## src/rtl/controlador_mult_matrizes.sv

```systemverilog
// -----------------------------------------------------------------------------
// controlador_mult_matrizes
//
// Sequential 5x5 signed int8 matrix multiplier C = A*B built around a single
// multiply-accumulate. Operands are latched when a run is accepted. Each
// element takes 5 MAC cycles plus 1 WRITE cycle, and elements are produced in
// row-major order.
//
// Optional feature: define SATURACAO_EN to clamp out-of-range elements to
// +127 / -128. Without it, such elements keep the low 8 bits of the
// accumulator (two's-complement wrap). overflow_flag behaves the same in both
// builds.
//
// Ports
//   clk           system clock, rising edge
//   rst           synchronous active-high reset
//   start         run request, sampled only in IDLE
//   A, B          5x5 int8 matrices, element [i][k] at bits (i*40+k*8)+:8
//   C             registered result matrix, same layout
//   overflow_flag sticky: some element of the current run left [-128,127]
//   busy          high from the cycle after acceptance until DONE is left
//   done          one-cycle pulse when C is complete
// -----------------------------------------------------------------------------
module controlador_mult_matrizes #(
    parameter int W_ACC = 20
) (
    input  logic         clk,
    input  logic         rst,
    input  logic         start,
    input  logic [199:0] A,
    input  logic [199:0] B,
    output logic [199:0] C,
    output logic         overflow_flag,
    output logic         busy,
    output logic         done
);

    typedef enum logic [1:0] {IDLE, MAC, WRITE, DONE} state_t;

    localparam logic signed [W_ACC-1:0] ACC_MAX = W_ACC'(127);
    localparam logic signed [W_ACC-1:0] ACC_MIN = W_ACC'(-128);

    state_t                   state_q, state_d;
    logic [199:0]             a_q, a_d;
    logic [199:0]             b_q, b_d;
    logic [7:0]               c_el_q [25];
    logic [7:0]               c_el_d [25];
    logic signed [W_ACC-1:0]  acc_q, acc_d;
    logic [2:0]               i_q, i_d;
    logic [2:0]               j_q, j_d;
    logic [2:0]               k_q, k_d;
    logic                     ovf_q, ovf_d;
    logic                     busy_q, busy_d;
    logic                     done_q, done_d;

    // Element views of the latched operands; flat index is row*5 + col.
    logic signed [7:0] a_el [25];
    logic signed [7:0] b_el [25];

    genvar gi;
    generate
        for (gi = 0; gi < 25; gi++) begin : g_el
            assign a_el[gi]        = a_q[gi*8 +: 8];
            assign b_el[gi]        = b_q[gi*8 +: 8];
            assign C[gi*8 +: 8]    = c_el_q[gi];
        end
    endgenerate

    logic [4:0]               a_idx, b_idx, w_idx;
    logic signed [7:0]        a_sel, b_sel;
    logic signed [15:0]       prod;
    logic                     acc_out_of_range;
    logic [7:0]               wr_val;

    always_comb begin
        a_idx = {2'b00, i_q} * 5'd5 + {2'b00, k_q};
        b_idx = {2'b00, k_q} * 5'd5 + {2'b00, j_q};
        w_idx = {2'b00, i_q} * 5'd5 + {2'b00, j_q};
        a_sel = a_el[a_idx];
        b_sel = b_el[b_idx];
        prod  = a_sel * b_sel;
        acc_out_of_range = (acc_q > ACC_MAX) || (acc_q < ACC_MIN);
    end

    // Value stored for the element currently in the accumulator.
    always_comb begin
`ifdef SATURACAO_EN
        if (acc_q > ACC_MAX) begin
            wr_val = 8'h7f;
        end else if (acc_q < ACC_MIN) begin
            wr_val = 8'h80;
        end else begin
            wr_val = acc_q[7:0];
        end
`else
        wr_val = acc_q[7:0];
`endif
    end

    always_comb begin
        state_d = state_q;
        a_d     = a_q;
        b_d     = b_q;
        c_el_d  = c_el_q;
        acc_d   = acc_q;
        i_d     = i_q;
        j_d     = j_q;
        k_d     = k_q;
        ovf_d   = ovf_q;
        busy_d  = busy_q;
        done_d  = 1'b0;

        case (state_q)
            IDLE: begin
                if (start) begin
                    a_d    = A;
                    b_d    = B;
                    for (int n = 0; n < 25; n++) c_el_d[n] = '0;
                    ovf_d  = 1'b0;
                    acc_d  = '0;
                    i_d    = '0;
                    j_d    = '0;
                    k_d    = '0;
                    busy_d = 1'b1;
                    state_d = MAC;
                end
            end
            MAC: begin
                acc_d = acc_q + W_ACC'(prod);
                if (k_q == 3'd4) begin
                    state_d = WRITE;
                end else begin
                    k_d = k_q + 3'd1;
                end
            end
            WRITE: begin
                c_el_d[w_idx] = wr_val;
                if (acc_out_of_range) ovf_d = 1'b1;
                acc_d   = '0;
                k_d     = '0;
                state_d = MAC;
                if (j_q == 3'd4) begin
                    j_d = '0;
                    if (i_q == 3'd4) begin
                        // Last element: done is registered so it is high for
                        // exactly the one cycle spent in DONE.
                        state_d = DONE;
                        done_d  = 1'b1;
                    end else begin
                        i_d = i_q + 3'd1;
                    end
                end else begin
                    j_d = j_q + 3'd1;
                end
            end
            DONE: begin
                busy_d  = 1'b0;
                state_d = IDLE;
            end
            default: state_d = IDLE;
        endcase
    end

    always_ff @(posedge clk) begin
        if (rst) begin
            state_q <= IDLE;
            a_q     <= '0;
            b_q     <= '0;
            for (int n = 0; n < 25; n++) c_el_q[n] <= '0;
            acc_q   <= '0;
            i_q     <= '0;
            j_q     <= '0;
            k_q     <= '0;
            ovf_q   <= 1'b0;
            busy_q  <= 1'b0;
            done_q  <= 1'b0;
        end else begin
            state_q <= state_d;
            a_q     <= a_d;
            b_q     <= b_d;
            c_el_q  <= c_el_d;
            acc_q   <= acc_d;
            i_q     <= i_d;
            j_q     <= j_d;
            k_q     <= k_d;
            ovf_q   <= ovf_d;
            busy_q  <= busy_d;
            done_q  <= done_d;
        end
    end

    assign overflow_flag = ovf_q;
    assign busy          = busy_q;
    assign done          = done_q;

endmodule

```

## config.mk

```make
export PLATFORM = asap7
export DESIGN_NAME = controlador_mult_matrizes
export DESIGN_NICKNAME = d
export VERILOG_FILES = /design/src/rtl/controlador_mult_matrizes.sv
export SDC_FILE = /design/constraint.sdc
export NUM_CORES = 2
export LEC_CHECK = 0
export ABC_AREA = 1
export BUFFER_PORTS_ARGS = -buffer_cell BUFx2_ASAP7_75t_R
export CORE_ASPECT_RATIO = 0.5
export CORE_MARGIN = 0.5
export CORE_UTILIZATION = 58
export CORNER = TC
export DETAILED_ROUTE_END_ITERATION = 7
export PLACE_DENSITY = 0.89
export RECOVER_POWER = 25
export SETUP_SLACK_MARGIN = 40.0
export SLEW_MARGIN = 5
export SYNTH_ARGS = -nofsm -noshare
export SYNTH_HDL_FRONTEND = slang
export SYNTH_SLANG_ARGS = --single-unit
export TNS_END_PERCENT = 5
```

## constraint.sdc

```tcl
# times in ps, capacitances in fF
create_clock -name clk -period 1430 [get_ports clk]
set_clock_uncertainty 15 [all_clocks]
set_input_delay 286 -clock clk [delete_from_list [all_inputs] [get_ports clk]]
set_output_delay 286 -clock clk [all_outputs]
set_load 3 [all_outputs]
```

## Yosys cells after proc, flatten, opt, wreduce, memory -nomap -nowiden

Index checks and enable logic that the tools add are counted.

| storage, ports and cells | value |
|---|---|
| word-level logic and storage cells | 115 |
| bits of input ports | 403 |
| bits in registers | 634 |

| cells by class | value |
|---|---|
| muxes and demuxes | 32 |
| reduce and logical (&&, ||, !) cells | 15 |
| multiply operators | 3 |
| magnitude comparators | 6 |
| equality and inequality tests | 12 |
| bitwise operators | 5 |
| add/sub/neg operators | 7 |

Operators by type and width:

| cell | number |
|---|---|
| $pmux 200 s2 | 1 |
| $bwmux 200 | 1 |
| $mux 200 | 1 |
| $bmux 8 s5 | 2 |
| $pmux 20 s3 | 1 |
| $demux 8 s5 | 1 |
| $mux 8 | 5 |
| $add 20x16->20 | 1 |
| $gt 20x8->1 const B | 1 |
| $lt 20x8->1 const B | 1 |
| $mux 20 | 1 |
| $ge 6x6->1 const B | 3 |
| $not 5->6 | 3 |
| $mul 8x8->16 | 1 |
| $add 5x3->5 | 3 |
| $mux 3 | 5 |
| $ne 2x2->1 const B | 6 |
| $pmux 3 s2 | 2 |
| $mul 3x3->5 const B | 2 |
| $reduce_and 2->1 | 5 |
| $add 3x1->3 const B | 3 |
| $eq 3x3->1 const B | 3 |
| $pmux 3 s3 | 1 |
| $mux 2 | 4 |
| 15 further kinds | 23 |

## Depth between registers and ports, before layout

| logic depth | value |
|---|---|
| word-level depth | 9 |
| depth in mapped cells | 42 |

## Worst setup path after synthesis

No wires, ideal clock.

| timing | value |
|---|---|
| path kind | reg-to-reg |
| from | register k_q[0] |
| to | register acc_q[18] |
| stages on the path, launching flop included | 36 |
| data required time | 1393.5 ps |
| path buffers | 4 |
| path slack | 116.1 ps |
| library setup time | 21.5 ps |
| arrival time | 1277.4 ps |
| path through | DFFHQNx1 > BUFx6f > INVx2 > NAND2x1 > FAx1 > OAI21x1 > FAx1 > BUFx2 > INVx1 > BUFx2 > AO221x1 > OA21x2 > OA21x2 > AO21x1 > BUFx3 > AND2x2 > INVx1 > FAx1 > INVx1 > FAx1 > FAx1 > INVx1 > FAx1 > XOR2x2 > AND3x1 > INVx1 > AND2x2 > AO21x1 > AO21x1 > AO21x1 > AOI21x1 > OA21x2 > OAI21x1 > AOI21x1 > OAI21x1 > AOI21x1 |

| between the ends | value |
|---|---|
| cells in the longest elaborated chain, start to end | 9 |
| elaborated cells on any way between the ends | 14 |

RTL lines:

| element | line | source |
|---|---|---|
| start, declared | 51 | `logic [2:0] k_q, k_d;` |
| start signal, assigned | 185 | `k_q <= k_d;` |
| $mul 3x3->5 | 77 | `b_idx = {2'b00, k_q} * 5'd5 + {2'b00, j_q};` |
| $add 5x3->5 | 77 |  |
| $not 5->6 (not written as such) | 80 | `b_sel = b_el[b_idx];` |
| $bmux 8 s5 | 80 |  |
| $mux 8 (not written as such) (2 in a row) | 80 |  |
| $mul 8x8->16 (*) | 81 | `prod = a_sel * b_sel;` |
| $add 20x16->20 (*) | 129 | `acc_d = acc_q + W_ACC'(prod);` |
| $pmux 20 s3 (*) | 113 | `case (state_q)` |
| end signal, assigned | 170 | `acc_q <= '0;` |
| end signal, assigned | 182 | `acc_q <= acc_d;` |
| end, declared | 48 | `logic signed [W_ACC-1:0] acc_q, acc_d;` |

Mark *: on every way between the ends. The rest lies on a longest branch, timed or not. The select of a mux whose other input is x is not followed.
A chain may end at the register's enable or synchronous reset.

## Worst setup path after layout

| timing | value |
|---|---|
| from | register j_q[0] |
| to | register acc_q[18] |

| between the ends | value |
|---|---|
| cells in the longest elaborated chain, start to end | 8 |

RTL lines:

| element | line | source |
|---|---|---|
| start, declared | 50 | `logic [2:0] j_q, j_d;` |
| start signal, assigned | 184 | `j_q <= j_d;` |
| $add 5x3->5 | 77 |  |
| $not 5->6 (not written as such) | 80 |  |
| $bmux 8 s5 | 80 |  |
| $mux 8 (not written as such) (2 in a row) | 80 |  |
| $mul 8x8->16 | 81 |  |
| $add 20x16->20 | 129 |  |
| $pmux 20 s3 | 113 |  |

Every way passes these cells. The select of a mux whose other input is x is not followed.

==> summary.md <==
| Metric | Value |
|---|---|
| Leakage | `0.489 uW` |
| First-pass GRT wire length | `17.8 mm` |
| Adder-cell share of the synthesized area | `3.65%` |
| Sequential share of the synthesized area | `38.1%` |
| Compound-Gate Fraction of Synth Area | `31.5%` |
| Crit-path max FO | `33` |
| Remaining DRCs | `0` |
| Final setup viols | `0` |
| I/O Pins | `606` |
| Post-Syn Instances | `3954` |
| Hold path start | `C[195]` |
| Final hold vios | `0` |
| Die W | `41.9 um` |
| Max Cap Viol | `2` |
| Clk slew on worst S/H paths | `20 ps` |
| Crit path time final | `1337 ps` |
| Warnings, synthesis | `1` |
| Initial drt markers | `1217` |
| Wirelength, routed | `11.9 mm` |
| H-tree levels | `1` |
| Tightest Hold Check Type | `flop to flop` |
| Num CTS Buffers | `30` |
| VDD IR max | `4320 uV` |
| CTS max path bufs | `3` |
| Slowest stage delay, CP | `96 ps` |
| Cell variety after synth | `36` |
| Slowest stage cell, crit path | `FAx1` |
| GRT Total Usage | `15.4%` |
| Worst path arrival time | `1410 ps` |
| Antenna Nets Post-Route | `0` |
| Pwr dens | `4160 nW/um2` |
| Die height | `21.4 um` |
| Startpoint types | `flop` |
| Initial Utilization | `58.7%` |
| Vias in the first global route | `33500` |
| Area growth syn-to-layout | `9.54%` |
| Crit-path most repeated cell | `INVx1` |
| Die area | `898 um2` |
| Slew Viols, Final | `463` |
| Grt total ovfl | `0` |
| Worst slew pin tran | `693 ps` |
| CP Capture Type | `flop` |
| Design Area, Final | `531 um2` |
| CTS tree | `built` |
| Slew margin rel. | `-117%` |
| CP Class | `flop to flop` |
| Post-synthesis simple-gate area fraction | `14.1%` |
| Drt first pass iters | `5` |
| Pre-CTS setup slack | `43.5 ps` |
| Buf/Inv on CP | `7` |
| Via count | `36900` |
| Mapped Area | `485 um2` |
| Root Driver | `BUFx8` |
| Outcome | `finished with violations` |
| Vias per cell | `8.13` |
| Detailed-route wire length per cell | `2.61 um` |
| Rows | `75` |
| Pwr Total | `2210 uW` |
| Dpl hpwl | `8.39 mm` |
| R2r startpoint | `j_q[0]` |
| Register bit total from synthesis | `634` |
| Core Region | `827 um2` |
| Final net count | `4816` |
| Worst skew pair latency | `112 ps` |
| Share of cells above drive strength 1 | `42.8%` |
| N_diodes | `0` |
| Largest family of logic cells by synthesized area | `compound AO/OA/AOI/OAI gates` |
| Hold buffer count at cts | `0` |
| Post-synthesis xor/xnor area fraction | `1.68%` |
| Dpl cells | `4480` |
| Fill cells | `4084` |
| Port bufs | `605` |
| FMAX | `748 MHz` |
| Delay-heaviest family, CP | `adder cells` |
| Tcrit/Tclk final | `93.5%` |
| Non-filler cells, final | `4539` |
| Crit path launch | `j_q[0]` |
| Crit path required time | `1503 ps` |
| Syn Area/Cell | `0.123 um2` |
| Setup_tns | `0 ps` |
| Clk sinks | `634` |
| Area after DPL | `516 um2` |
| Final RePlAce weighted congestion | `0.617` |
| Unrepaired setup endpoints after global routing | `false` |
| Syn_nets | `4443` |
| Violated checks | `max-capacitance violations, max-slew violations` |
| Largest net degree at the start of global routing | `176` |
| Final worst slack | `93.1 ps` |
==> layer usage <==
layer | share of wire (%) | wire length (um) | track usage [%] | up-vias
M1 | - | - | - | 13600
M2 | 32 | 3860 | 33.9 | 19700
M3 | 50 | 5910 | 32.5 | 2958
M4 | 12 | 1440 | 3.99 | 623
M5 | 5.4 | 646 | 4.47 | 4
M6 | 0.15 | 18 | 0 | 0
M7 | 0 | 0 | 0 | -
==> timing repair <==
| action | 4_1_cts | 5_1_grt |
|---|---|---|
| setup buffers | 0 | 3 |
| resized for setup | 1 | 0 |
| setup endpoints to repair | 1 | 5 |
| pin swaps | 0 | 1 |
| gates cloned | 0 | 0 |
==> cells in the final DEF, fill, tap and decap left out, drive strengths merged <==
master,count
BUF,698
OR2,3
AO32,200
AO21,232
AND5,4
OR3,41
AOI21,104
OR5,1
AND2,246
OAI22,4
CKINVDC,4
FA,86
XNOR2,9
OA211,172
DFFHQN,634
NAND2,285
XOR2,41
NAND3,4
AND3,56
AO221,7
NOR3,5
NOR2,120
AOI22,7
OA21,673
INV,663
OAI21,50
AND4,1
MAJ,1
==> path summary, 6_finish.rpt <==
| path | to | cells after the start | slack, ps |
|---|---|---|---|
| worst max-delay path | acc_q[18] | 34 | 93 |
| worst min-delay path | C[195] | 2 | 52 |
| worst max register to register | acc_q[18] | 34 | 93 |
| worst min register to register | C[195] | 2 | 52 |
==> Yosys cell counts <==
cell	n	area share (%)
BUFx2	285	4.3
AND4x1	1	0.021
AOI22x1	7	0.21
AND2x2	246	4.4
BUFx6f	12	0.36
AOI21x1	104	2.5
AO221x1	7	0.21
FAx1	86	3.6
NOR2x2	4	0.12
NAND2x2	9	0.27
INVx1	652	5.9
OAI21x1	50	1.2
BUFx3	11	0.20
OR3x1	41	0.74
AND5x1	4	0.096
INVx2	4	0.048
OR2x2	3	0.054
XOR2x2	36	1.2
NAND2x1	276	5.0
OR5x1	1	0.024
MAJx2	1	0.027
XOR2x1	5	0.18
XNOR2x2	5	0.17
BUFx4f	3	0.072
DFFHQNx1	634	38
OA21x2	673	14
AND3x1	56	1.0
AO32x1	200	4.8
XNOR2x1	4	0.14
OA211x2	172	4.1
INVx4	1	0.018
OAI22x1	4	0.12
NOR3x1	5	0.17
NAND3x1	4	0.13
NOR2x1	116	2.1
AO21x1	232	4.2
==> report_power, final <==
part           internal (uW)  switching (uW)
Sequential               580            21.0
Combinational            530             680
Clock                    206             191
Total                   1320             892
==> sequential cells by signal, indices dropped and copies added, names as in the netlist, 2 cells and up <==
name and flops:
C 200, a_q 200, b_q 200, acc_q 20
i_q 3, j_q 3, k_q 3, state_q 2
==> worst min-delay path, cell delays in order, from the launching register on <==
cell	delay [ps]
DFFHQNx1	49
INVx1	10
AO32x1	22
==> through the flow <==
stage | utilization [%] | hold slack, ps
finish | 64.3 | 51.8
global route | 64.3 | 53.5
CTS | 64.2 | 52.3
global placement | 62.4 | 52.0
detailed placement | 62.4 | 52.4
floorplan | - | 53.4
==> final cells by class <==
cell class              count  area (um2)  area share, %
clock buffers              46        13.4           2.53
clock inverters            10        1.95          0.368
inverters                 657        28.9           5.43
multi-input cells        2352         247           46.6
flip-flops and latches    634         185           34.8
well taps                 188        5.48           1.03
repair buffers            652        49.2           9.26
==> cell families (layout without fill, tap and decap cells) <==
kind of cell / Yosys count / in the layout
AO/OA/AOI/OAI: 1449 / 1449
XOR/XNOR: 50 / 50
adder cells (fa/ha/maj): 87 / 87
buffers and inverters: 968 / 1365
flip-flops: 634 / 634
AND/OR/NAND/NOR: 766 / 766
Note: power is estimated with default switching activity, not from simulation.
